[config.mk]
export PLATFORM = ihp-sg13g2
export DESIGN_NAME = voice_mixer_flat
export DESIGN_NICKNAME = d
export VERILOG_FILES = /design/src/rtl/voice_mixer_pkg.sv /design/src/rtl/voice_mixer_if.sv /design/src/rtl/voice_mixer_mac.sv /design/src/rtl/voice_mixer.sv /design/src/flat_wrapper.sv
export SDC_FILE = /design/constraint.sdc
export NUM_CORES = 2
export LEC_CHECK = 0
export ABC_CLOCK_PERIOD_IN_PS = 10400
export BUFFER_PORTS_ARGS = -buffer_cell sg13g2_buf_2
export CELL_PAD_IN_SITES_DETAIL_PLACEMENT = 1
export CELL_PAD_IN_SITES_GLOBAL_PLACEMENT = 2
export CORE_ASPECT_RATIO = 0.7
export CORE_MARGIN = 25
export CORE_UTILIZATION = 44
export DETAILED_ROUTE_END_ITERATION = 10
export PLACE_DENSITY_LB_ADDON = 0.2
export SYNTH_ARGS = -nofsm -noshare
export SYNTH_HDL_FRONTEND = slang
export SYNTH_HIERARCHICAL = 1
export SYNTH_SLANG_ARGS = --single-unit
[constraint.sdc]
create_clock -name i_Clock -period 10.4 [get_ports i_Clock]
set_input_delay 0 -clock i_Clock [delete_from_list [all_inputs] [get_ports i_Clock]]
set_output_delay 0 -clock i_Clock [all_outputs]
set_load 0.005 [all_outputs]
[src/rtl/voice_mixer_pkg.sv]
// Shared definitions for the voice mixer: register map, FSM states, saturation.
// Latency: n/a (constants and a pure function).
// Backpressure: n/a.
package voice_mixer_pkg;

  localparam int          REG_ADDR_WIDTH      = 12;
  localparam logic [11:0] MIX_REG_MUTE        = 12'h000;
  localparam logic [11:0] MIX_REG_STATUS      = 12'h001;
  localparam logic [5:0]  MIX_REG_GAIN_OFFSET = 6'h07;

  typedef enum logic [1:0] {
    IDLE,
    ACCUM,
    SCALE,
    OUTPUT
  } mix_state_t;

  // Clamp a signed value into the range of a signed 'width'-bit number.
  // Callers compare the result with the input to detect clipping.
  function automatic logic signed [63:0] saturate(input logic signed [63:0] value,
                                                  input int width);
    logic signed [63:0] hi;
    logic signed [63:0] lo;
    hi = (64'sd1 <<< (width - 1)) - 64'sd1;
    lo = -(64'sd1 <<< (width - 1));
    if (value > hi) return hi;
    if (value < lo) return lo;
    return value;
  endfunction

endpackage

[src/rtl/voice_mixer_if.sv]
// Bundles the mixer's sample path and register bus into one connection.
// Latency: n/a (wiring only).
// Backpressure: none; strobes arriving while the mixer is busy are dropped by the mixer.
// Ports: i_SampleStrobe/i_VoiceSamples in, register write/read bus in,
//        o_RegisterReadData, o_Sample, o_SampleValid, o_Busy out.
interface voice_mixer_if #(
  parameter int NUM_VOICES      = 8,
  parameter int SAMPLE_WIDTH    = 24,
  parameter int REG_VALUE_WIDTH = 24
) ();
  import voice_mixer_pkg::*;

  logic                               i_SampleStrobe;
  logic [NUM_VOICES*SAMPLE_WIDTH-1:0] i_VoiceSamples;
  logic [REG_ADDR_WIDTH-1:0]          i_RegisterNumber;
  logic [REG_VALUE_WIDTH-1:0]         i_RegisterValue;
  logic                               i_RegisterWriteEnable;
  logic                               i_RegisterReadEnable;
  logic [REG_VALUE_WIDTH-1:0]         o_RegisterReadData;
  logic [SAMPLE_WIDTH-1:0]            o_Sample;
  logic                               o_SampleValid;
  logic                               o_Busy;

  modport master (
    output i_SampleStrobe, i_VoiceSamples, i_RegisterNumber, i_RegisterValue,
           i_RegisterWriteEnable, i_RegisterReadEnable,
    input  o_RegisterReadData, o_Sample, o_SampleValid, o_Busy
  );

  modport slave (
    input  i_SampleStrobe, i_VoiceSamples, i_RegisterNumber, i_RegisterValue,
           i_RegisterWriteEnable, i_RegisterReadEnable,
    output o_RegisterReadData, o_Sample, o_SampleValid, o_Busy
  );
endinterface

[src/rtl/voice_mixer_mac.sv]
// Signed sample times unsigned gain, accumulated into a guarded register.
// Latency: 1 cycle from i_Enable to o_Acc update; i_Clear wins over i_Enable.
// Backpressure: none; accumulates every enabled cycle.
// Ports: i_Clock, i_Reset, i_Clear, i_Enable, i_Sample (signed), i_Gain (unsigned), o_Acc.
module mixer_mac #(
  parameter int SAMPLE_WIDTH = 24,
  parameter int GAIN_WIDTH   = 16,
  parameter int ACC_WIDTH    = 44
) (
  input  logic                           i_Clock,
  input  logic                           i_Reset,
  input  logic                           i_Clear,
  input  logic                           i_Enable,
  input  logic signed [SAMPLE_WIDTH-1:0] i_Sample,
  input  logic [GAIN_WIDTH-1:0]          i_Gain,
  output logic signed [ACC_WIDTH-1:0]    o_Acc
);
  localparam int PROD_WIDTH = SAMPLE_WIDTH + GAIN_WIDTH + 1;

  logic signed [PROD_WIDTH-1:0] samp_ext;
  logic signed [PROD_WIDTH-1:0] gain_ext;
  logic signed [PROD_WIDTH-1:0] product;

  // Gain is zero-extended so the multiply treats it as unsigned.
  assign samp_ext = {{(PROD_WIDTH-SAMPLE_WIDTH){i_Sample[SAMPLE_WIDTH-1]}}, i_Sample};
  assign gain_ext = {{(PROD_WIDTH-GAIN_WIDTH){1'b0}}, i_Gain};
  assign product  = samp_ext * gain_ext;

  always_ff @(posedge i_Clock) begin
    if (i_Reset || i_Clear) begin
      o_Acc <= '0;
    end else if (i_Enable) begin
      o_Acc <= o_Acc + ACC_WIDTH'(product);
    end
  end
endmodule

[src/rtl/voice_mixer.sv]
// Mixes NUM_VOICES signed samples with per-voice gain/mute into one saturated sample.
// Latency: strobe in cycle 0 -> o_SampleValid in cycle NUM_VOICES+2; one voice per clock.
// Backpressure: none; strobes while busy (including the output cycle) are dropped and flag OVERRUN.
// Ports: i_Clock, i_Reset (sync, active high), bus (voice_mixer_if.slave: samples, strobe,
//        register bus, o_Sample, o_SampleValid, o_Busy, o_RegisterReadData).
module voice_mixer
  import voice_mixer_pkg::*;
#(
  parameter int NUM_VOICES      = 8,
  parameter int SAMPLE_WIDTH    = 24,
  parameter int GAIN_WIDTH      = 16,
  parameter int REG_VALUE_WIDTH = 24
) (
  input logic          i_Clock,
  input logic          i_Reset,
  voice_mixer_if.slave bus
);
  localparam int GUARD_BITS = $clog2(NUM_VOICES);
  localparam int ACC_WIDTH  = SAMPLE_WIDTH + GAIN_WIDTH + 1 + GUARD_BITS;
  localparam int SEL_WIDTH  = (NUM_VOICES > 1) ? $clog2(NUM_VOICES) : 1;
  localparam logic [SEL_WIDTH-1:0]  LAST_SEL     = SEL_WIDTH'(NUM_VOICES - 1);
  localparam logic [5:0]            NUM_VOICES_6 = 6'(NUM_VOICES);
  localparam logic [GAIN_WIDTH-1:0] GAIN_UNITY   = {1'b1, {(GAIN_WIDTH-1){1'b0}}};

  mix_state_t state_q, state_d;

  // Live register file.
  logic [GAIN_WIDTH-1:0] gain_q [NUM_VOICES];
  logic [NUM_VOICES-1:0] mute_q;
  logic                  overrun_q, clip_q;
  logic [REG_VALUE_WIDTH-1:0] rd_d, rd_q;

  // Frame snapshot, so register writes mid-frame only affect the next frame.
  logic [NUM_VOICES*SAMPLE_WIDTH-1:0] samp_snap;
  logic [GAIN_WIDTH-1:0]              gain_snap [NUM_VOICES];
  logic [NUM_VOICES-1:0]              mute_snap;

  logic [SEL_WIDTH-1:0]           voice_sel;
  logic                           start, mac_en, load_out, busy, valid;
  logic signed [SAMPLE_WIDTH-1:0] mac_sample, out_q;
  logic [GAIN_WIDTH-1:0]          mac_gain;
  logic signed [ACC_WIDTH-1:0]    acc, acc_scaled;
  logic signed [63:0]             acc_wide, acc_sat;
  logic                           clipped;

  logic [5:0] reg_voice, gain_sel;
  logic       gain_hit, gain_wr, mute_wr, status_wr, overrun_set, clip_set;

  // Register decode: gain registers live at {voice, 6'h07} for voices 1..NUM_VOICES.
  assign reg_voice = bus.i_RegisterNumber[11:6];
  assign gain_sel  = reg_voice - 6'd1;
  assign gain_hit  = (bus.i_RegisterNumber[5:0] == MIX_REG_GAIN_OFFSET) &&
                     (reg_voice != 6'd0) && (reg_voice <= NUM_VOICES_6);
  assign gain_wr   = bus.i_RegisterWriteEnable && gain_hit;
  assign mute_wr   = bus.i_RegisterWriteEnable && (bus.i_RegisterNumber == MIX_REG_MUTE);
  assign status_wr = bus.i_RegisterWriteEnable && (bus.i_RegisterNumber == MIX_REG_STATUS);

  assign overrun_set = bus.i_SampleStrobe && (state_q != IDLE);
  assign clip_set    = load_out && clipped;

  always_comb begin
    rd_d = '0;
    if (bus.i_RegisterNumber == MIX_REG_MUTE) begin
      rd_d = REG_VALUE_WIDTH'(mute_q);
    end else if (bus.i_RegisterNumber == MIX_REG_STATUS) begin
      rd_d = REG_VALUE_WIDTH'({clip_q, overrun_q});
    end else if (gain_hit) begin
      for (int v = 0; v < NUM_VOICES; v++) begin
        if (gain_sel == 6'(v)) rd_d = REG_VALUE_WIDTH'(gain_q[v]);
      end
    end
  end

  // Status bits are sticky; a set in the same cycle as a write-1-to-clear wins.
  always_ff @(posedge i_Clock) begin
    if (i_Reset) begin
      for (int v = 0; v < NUM_VOICES; v++) gain_q[v] <= GAIN_UNITY;
      mute_q    <= '0;
      overrun_q <= 1'b0;
      clip_q    <= 1'b0;
      rd_q      <= '0;
    end else begin
      for (int v = 0; v < NUM_VOICES; v++) begin
        if (gain_wr && (gain_sel == 6'(v))) gain_q[v] <= GAIN_WIDTH'(bus.i_RegisterValue);
      end
      if (mute_wr) mute_q <= NUM_VOICES'(bus.i_RegisterValue);
      overrun_q <= overrun_set || (overrun_q && !(status_wr && bus.i_RegisterValue[0]));
      clip_q    <= clip_set    || (clip_q    && !(status_wr && bus.i_RegisterValue[1]));
      if (bus.i_RegisterReadEnable) rd_q <= rd_d;
    end
  end

  always_ff @(posedge i_Clock) begin
    if (start) begin
      samp_snap <= bus.i_VoiceSamples;
      gain_snap <= gain_q;
      mute_snap <= mute_q;
    end
  end

  // Current voice operands; a muted voice contributes through a zero gain.
  always_comb begin
    mac_sample = '0;
    mac_gain   = '0;
    for (int v = 0; v < NUM_VOICES; v++) begin
      if (voice_sel == SEL_WIDTH'(v)) begin
        mac_sample = samp_snap[v*SAMPLE_WIDTH +: SAMPLE_WIDTH];
        mac_gain   = mute_snap[v] ? '0 : gain_snap[v];
      end
    end
  end

  mixer_mac #(
    .SAMPLE_WIDTH (SAMPLE_WIDTH),
    .GAIN_WIDTH   (GAIN_WIDTH),
    .ACC_WIDTH    (ACC_WIDTH)
  ) u_mac (
    .i_Clock  (i_Clock),
    .i_Reset  (i_Reset),
    .i_Clear  (start),
    .i_Enable (mac_en),
    .i_Sample (mac_sample),
    .i_Gain   (mac_gain),
    .o_Acc    (acc)
  );

  // Arithmetic shift floors toward -inf; unity gain is 2^(GAIN_WIDTH-1).
  assign acc_scaled = acc >>> (GAIN_WIDTH - 1);
  assign acc_wide   = 64'(acc_scaled);
  assign acc_sat    = saturate(acc_wide, SAMPLE_WIDTH);
  assign clipped    = (acc_sat != acc_wide);

  always_comb begin
    state_d  = state_q;
    start    = 1'b0;
    mac_en   = 1'b0;
    load_out = 1'b0;
    busy     = 1'b0;
    valid    = 1'b0;
    case (state_q)
      IDLE: begin
        if (bus.i_SampleStrobe) begin
          start   = 1'b1;
          state_d = ACCUM;
        end
      end
      ACCUM: begin
        busy   = 1'b1;
        mac_en = 1'b1;
        if (voice_sel == LAST_SEL) state_d = SCALE;
      end
      SCALE: begin
        busy     = 1'b1;
        load_out = 1'b1;
        state_d  = OUTPUT;
      end
      OUTPUT: begin
        valid   = 1'b1;
        state_d = IDLE;
      end
      default: state_d = IDLE;
    endcase
  end

  always_ff @(posedge i_Clock) begin
    if (i_Reset) begin
      state_q   <= IDLE;
      voice_sel <= '0;
      out_q     <= '0;
    end else begin
      state_q <= state_d;
      if (start) begin
        voice_sel <= '0;
      end else if (mac_en && (voice_sel != LAST_SEL)) begin
        voice_sel <= voice_sel + SEL_WIDTH'(1);
      end
      if (load_out) out_q <= SAMPLE_WIDTH'(acc_sat);
    end
  end

  assign bus.o_Sample           = out_q;
  assign bus.o_SampleValid      = valid;
  assign bus.o_Busy             = busy;
  assign bus.o_RegisterReadData = rd_q;
endmodule

[src/flat_wrapper.sv]
// flat-port wrapper written by rule: the top's interface ports become plain ports
module voice_mixer_flat import voice_mixer_pkg::*;
#(
  parameter int NUM_VOICES      = 8,
  parameter int SAMPLE_WIDTH    = 24,
  parameter int GAIN_WIDTH      = 16,
  parameter int REG_VALUE_WIDTH = 24
)
  (i_Clock, i_Reset, bus_i_SampleStrobe, bus_i_VoiceSamples, bus_i_RegisterNumber, bus_i_RegisterValue, bus_i_RegisterWriteEnable, bus_i_RegisterReadEnable, bus_o_RegisterReadData, bus_o_Sample, bus_o_SampleValid, bus_o_Busy);
  voice_mixer_if #(.NUM_VOICES(NUM_VOICES), .SAMPLE_WIDTH(SAMPLE_WIDTH), .REG_VALUE_WIDTH(REG_VALUE_WIDTH)) bus_i ();
  input logic i_Clock;
  input logic i_Reset;
  input wire logic [$bits(bus_i.i_SampleStrobe)-1:0] bus_i_SampleStrobe;
  input wire logic [$bits(bus_i.i_VoiceSamples)-1:0] bus_i_VoiceSamples;
  input wire logic [$bits(bus_i.i_RegisterNumber)-1:0] bus_i_RegisterNumber;
  input wire logic [$bits(bus_i.i_RegisterValue)-1:0] bus_i_RegisterValue;
  input wire logic [$bits(bus_i.i_RegisterWriteEnable)-1:0] bus_i_RegisterWriteEnable;
  input wire logic [$bits(bus_i.i_RegisterReadEnable)-1:0] bus_i_RegisterReadEnable;
  output wire logic [$bits(bus_i.o_RegisterReadData)-1:0] bus_o_RegisterReadData;
  output wire logic [$bits(bus_i.o_Sample)-1:0] bus_o_Sample;
  output wire logic [$bits(bus_i.o_SampleValid)-1:0] bus_o_SampleValid;
  output wire logic [$bits(bus_i.o_Busy)-1:0] bus_o_Busy;
  assign bus_i.i_SampleStrobe = bus_i_SampleStrobe;
  assign bus_i.i_VoiceSamples = bus_i_VoiceSamples;
  assign bus_i.i_RegisterNumber = bus_i_RegisterNumber;
  assign bus_i.i_RegisterValue = bus_i_RegisterValue;
  assign bus_i.i_RegisterWriteEnable = bus_i_RegisterWriteEnable;
  assign bus_i.i_RegisterReadEnable = bus_i_RegisterReadEnable;
  assign bus_o_RegisterReadData = bus_i.o_RegisterReadData;
  assign bus_o_Sample = bus_i.o_Sample;
  assign bus_o_SampleValid = bus_i.o_SampleValid;
  assign bus_o_Busy = bus_i.o_Busy;
  voice_mixer #(.NUM_VOICES(NUM_VOICES), .SAMPLE_WIDTH(SAMPLE_WIDTH), .GAIN_WIDTH(GAIN_WIDTH), .REG_VALUE_WIDTH(REG_VALUE_WIDTH)) u_core (.i_Clock(i_Clock), .i_Reset(i_Reset), .bus(bus_i));
endmodule
======== Word level (Yosys, flattened, before mapping) ========
Cells that the tools add are included.
cells by class
  add/subtract/negate cells ............... 3
  multipliers ............................. 1
  order comparisons ....................... 3
  eq/ne operators ......................... 23
  mux-type cells .......................... 51
  reductions and logical operators ........ 34
operators with widths
  kind                    number
  $mux W16                24
  $mux W24                11
  $mux W64                4
  $ne A64 B29 Y1          1
  $add A44 B41 Y44        1
  $mul A24 B17 Y41        1
  $eq A6 B3 Y1 const B    5
  $gt A29 B24 Y1 const B  1
  $lt A29 B24 Y1 const B  1
  $logic_and A1 B1 Y1     20
  $eq A12 B1 Y1 const B   1
  $eq A3 B3 Y1 const B    4
  $eq A6 B2 Y1 const B    2
  $logic_not A12 Y1       1
  $mux W1                 9
  $pmux W2 S4             1
  $eq A3 B2 Y1 const B    2
  $eq A6 B1 Y1 const B    1
  $le A6 B4 Y1 const B    1
  $logic_not A6 Y1        1
  $reduce_bool A6 Y1      1
  $sub A6 B1 Y6 const B   1
  $eq A2 B2 Y1 const B    2
  $mux W2                 2
  other kinds (13)        17
storage, ports and cells
  register bits ........................... 563
  input bits .............................. 233
  output and inout port bits .............. 50
  word-level logic and storage cells ...... 141

======== Longest topological paths before layout ========
  word-level depth ........................ 13
  mapped depth ............................ 53
  depth with buffers taken out ............ 38

======== By module ========
The synthesis kept the hierarchy.
modules (own cells, without submodules)
  module       instances  cells each  area each (um^2)  sequential area each (um^2)
  mixer_mac    1          4282        45613.7           2155.5
  voice_mixer  1          1992        42784.6           25033.3

======== Worst setup path after synthesis ========
Ideal clock, no wire load.
  path type ............................... register to register
  from .................................... reg u_core.voice_sel[2]
  to ...................................... reg u_core.u_mac.o_Acc[43]
  data arrival time ....................... 5484 ps
  data required time ...................... 10273 ps
  slack ................................... 4789 ps
  cell stages (with the launch flop) ...... 49
  clock period less this slack ............ 5611 ps
  cell sequence ........................... dfrbpq_1 > buf_4 > and2_1 > buf_2 > nand2_1 > nor2_1 > buf_2 > buf_2 > a22oi_1 > nand4_1 > buf_16 > buf_16 > nand2_2 > xor2_1 > xor2_1 > mux2_1 > a221oi_1 > xnor2_1 > [13 not listed] > or2_1 > a22oi_1 > a221oi_1 > o21ai_1 > nand3_1 > a221oi_1 > o21ai_1 > a21o_2 > buf_8 > a221oi_1 > nor3_2 > a21oi_2 > o21ai_1 > a21oi_2 > o21ai_1 > a21oi_2 > xnor2_1 > a21oi_2
on the way
  word-level cells in the longest chain between the ends .. 11
  elaborated cells on any way between the ends .. 26
  classes of those cells .................. 1 x add/sub; 1 x mul; 7 x eq/ne; 16 x mux; 1 x reduce/logical
RTL lines
  element                  RTL line               RTL
  from (decl)              voice_mixer.sv:38      logic [SEL_WIDTH-1:0] voice_sel;
  from (signal assigned)   voice_mixer.sv:175     voice_sel <= voice_sel + SEL_WIDTH'(1);
  $logic_not A3 Y1         voice_mixer.sv:106     if (voice_sel == SEL_WIDTH'(v)) begin
  $mux W16 (7 in series)   voice_mixer.sv:106
  $mux W16 *               voice_mixer.sv:106
  net u_core.mac_gain[12]  voice_mixer.sv:41      logic [GAIN_WIDTH-1:0] mac_gain;
  $mul A24 B17 Y41 *       voice_mixer_mac.sv:27  assign product = samp_ext * gain_ext;
  $add A44 B41 Y44 *       voice_mixer_mac.sv:33  o_Acc <= o_Acc + ACC_WIDTH'(product);
  to (signal assigned)     voice_mixer_mac.sv:33
  to (decl)                voice_mixer_mac.sv:16  output logic signed [ACC_WIDTH-1:0] o_Acc
Mark *: on every way through the listed nets, which the timed path passes. The rest lies on a longest branch.
A chain may end at the register's enable or synchronous reset.

======== Final worst setup path ========
Ends and elaborated chain as after synthesis.

==> impl_metrics.csv <==
group,metric,value,unit
timing,timing.max_slew.rel_slack,0.607,
setup_path,crit_path_max_fanout,8,
global_route,globalRouteTotalUtil,0.125,
final_layout,finalNonFillerCells,7285,
drt,wl_per_cell,34.5,microns
drt,detail_route.vias_per_cell,6.29,
yosys,ys.warnings.count,5,
floorplanning,dieHeight,425,microns
final_layout,synthToLayoutAreaGrowth,13.6,%
global_route,grt_first_pass_wirelength,366000,microns
yosys,largest_family_of_logic_cells_by_synthesized_area,"simple AND/OR/NAND/NOR gates",
yosys,syn-instance-count,6274,
floorplanning,nWellTaps,0,
clock_network,numClockSinks,555,
floorplanning,core.rowCount,98,
placement,dp.cells,6923,
setup_path,timing.critical_path.max_delay_family,"compound AO/OA/AOI/OAI gates",
setup_path,timing.critical_path.mode_cell,"o21ai_1",
global_route,grt_pass1_vias,47535,
yosys,synth-simple-area-share,0.208,
setup_path,ff2ff_setup_slack,1.37,ns
drt,drtAntennaViolNets,0,
placement,gp_congestion,0.547,
setup_path,worstReg2RegStart,"u_core/voice_sel[2]",
final_layout,mostFrequentLayoutCells,"1019 x nand2_1, 679 x xnor2_1, 555 x dfrbpq_1, 555 x tiehi, 505 x o21ai_1",
setup_path,cp-end-kind,"register",
global_route,globalRouteOverflowTotal,0,
yosys,synth-xor-area-share,0.146,
floorplanning,initial_core_util,0.446,
drt,drc_violation_total_after_the_first_tritonroute_iteration,2570,
clock_network,path_clk_slew,0.03,ns
floorplanning,fp.dieArea,249000,sq um
final_layout,post-route-cell-area,100000,sq um
timing,fin_crit,9.03,ns
setup_path,r2r_cells,44,
power_and_ir_drop,leakage,5940,nW
timing,final-max-slew-violation-count,0,
timing,post_route_skew,0.0822,ns
timing,worst_pin_slew,0.986,ns
yosys,synth-seq-area-share,0.308,
power_and_ir_drop,vdd_ir_drop_max,2520,uV
placement,dp_hpwl,190000,microns
clock_network,postCtsSetupBuffers,0,
drt,via_count,45836,
placement,preCtsSetupSlack,1.45,ns
timing,drv_fanout,1,
drt,firstDrtPassIters,5,
setup_path,timing.critical_path.to,"u_core/u_mac/o_Acc[43]",
yosys,netlist_area,88400,sq um
timing,grt_setup_unrepaired,"no",
clock_network,cts_root_buf,"buf_16",
outcome,failed_checks,"fanout limit",
final_layout,final_common_cell,"nand2_1",
setup_path,crit_path_start_kind,"register",
clock_network,cts_buf_count,87,
yosys,synth-compound-area-share,0.157,
setup_path,worstPathRequired,10.61,ns
global_route,grt_antenna_before_repair,4,
yosys,synth_flop_cell,"dfrbpq_1",
setup_path,slowest_stage_delay_cp,0.77,ns
setup_path,timing.rr.end,"u_core/u_mac/o_Acc[43]",
timing,finalSetupViolations,0,
timing,tns,0,ns
yosys,synth.distinct_cells,39,
clock_network,cts_htree_levels,4,
final_layout,finalNetCount,7508,
setup_path,slowest_library_cell_on_the_worst_path,"nand4_1",
timing,setup_ws,1.37,ns
setup_path,cp_num_buf_inv,7,
final_layout,num-fill-cells,13903,
floorplanning,core,198000,sq um
clock_network,clock_latency_on_the_worst_skew_pair,0.41,ns
global_route,grt_max_degree,17,
timing,max_freq,111,MHz
outcome,status,"complete, but fails checks",
drt,drc_errors,0,
clock_network,clock_path_buffers,3,
yosys,post_synth_mux_area_share,0.0990,
placement,instance_area_after_placement,91600,sq um
timing,report.final.hold_viol_count,0,
final_layout,drive_above_1_share,0.0542,
hold_path,hold_depth,6,
yosys,synth_area_per_cell,14.1,sq um
timing,fin_crit_sh,0.868,
floorplanning,floorplan.die.width,586,microns
hold_path,hold_path_class,"input port to register",
setup_path,timing.setup.critical_path_class,"register to register",
setup_path,crit_arrival,9.24,ns
setup_path,wp_depth,44,
clock_network,tritoncts,"done",
floorplanning,ios,283,
drt,wirelength,251000,microns
setup_path,critPathLaunch,"u_core/voice_sel[2]",
job,timing.max_cap.violations,0,
placement,numPortBuffers,266,
power_and_ir_drop,p_per_area,62.1,nW/um^2
yosys,postSynthRegisterBits,555,
[cells in the mapped netlist (118+ instances only)]
cell type  instances  area share
buf_1            348       0.029
xnor2_1          679        0.11
buf_2            164       0.017
and2_1           124       0.013
a22oi_1          220       0.027
mux2_1           436       0.089
dfrbpq_1         555        0.31
o21ai_1          505       0.052
a21oi_1          438       0.045
nand2_1         1019       0.084
xor2_1           210       0.034
nor2_1           393       0.032
inv_1            118      0.0073
nand4_1          121       0.015
[layer usage]
metal | routed length (microns) | share of wire | vias to the layer above | GRT usage
Metal5 | 49 | 0.00020 | - | 0
Metal4 | 6650 | 0.026 | 13 | 0.00165
Metal3 | 121000 | 0.48 | 898 | 0.222
Metal1 | - | - | 23085 | -
Metal2 | 124000 | 0.49 | 21840 | 0.280
[cell families after synthesis]
kind of cell	count (synthesis)
AO/OA/AOI/OAI	1377
XOR/XNOR	889
buffers and inverters	766
flip-flops	555
multiplexers	458
other	3
AND/OR/NAND/NOR	2226
[how the worst min path moves through the flow]
| stage | from | to | slack [ns] |
|---|---|---|---|
| 2_1_floorplan | bus_i_SampleStrobe | u_core/overrun_q | 0.11 |
| 3_3_place_gp | bus_i_RegisterValue[3] | u_core/mute_q[3] | 0.18 |
| 3_5_place_dp | bus_i_VoiceSamples[128] | u_core/samp_snap[128] | 0.19 |
| 4_1_cts | bus_i_RegisterNumber[2] | u_core/gain_q[84] | 0.008 |
| 5_1_grt | bus_i_VoiceSamples[45] | u_core/samp_snap[45] | -0.04 |
| 6_report | bus_i_RegisterNumber[1] | u_core/bus.o_RegisterReadData[7] | 0.19 |
[layout make-up]
type / count / area, sq um / share of cell area
diodes: 1 / 5.44 / 0.0000542
clock buffers: 98 / 4450 / 0.0443
inverters: 118 / 642 / 0.00640
multi-input cells: 4950 / 53900 / 0.537
flip-flops and latches: 555 / 27200 / 0.271
tie cells: 563 / 4090 / 0.0407
repair buffers: 1000 / 10100 / 0.101
[flip-flops by register name (all words and copies together), names as in the netlist]
name	count
u_core/samp_snap	192
u_core/gain_q	128
u_core/gain_snap	128
u_core/u_mac/o_Acc	44
u_core/bus.o_Sample	24
u_core/bus.o_RegisterReadData	16
u_core/mute_q	8
u_core/mute_snap	8
u_core/voice_sel	3
u_core/state_q	2
u_core/clip_q	1
u_core/overrun_q	1
[per-stage QoR]
stage	hold WS, ns	util	power (mW)
after floorplan	0.111	-	3.80
final	0.192	0.506	6.23
after global routing	-0.0401	0.506	6.43
after CTS	0.00760	0.505	6.17
after global placement	0.185	0.462	4.02
after detailed placement	0.191	0.462	4.04
[worst reg2reg max path: cells and delay by family (launching register included)]
kind | cells | stage delay [ns]
AOI/OAI and AO/OA | 27 | 4.94
buffers and inverters | 7 | 1.60
and+or+nand+nor | 6 | 1.42
xor gates and xnor gates | 3 | 0.48
muxes | 1 | 0.23
DFF | 1 | 0.22
[what timing repair did]
action,in CTS,in global routing
hold buffers,242,21
setup endpoints to repair,0,0
endpoints found under the hold margin,334,72
resized for setup,0,0
[power by group]
group / switching, mW / total [mW] / internal, mW
clock network: 0.733 / 2.11 / 1.37
logic: 0.629 / 1.04 / 0.410
registers: 0.0618 / 3.08 / 3.02
No activity file was read; power rests on OpenSTA's default activity.
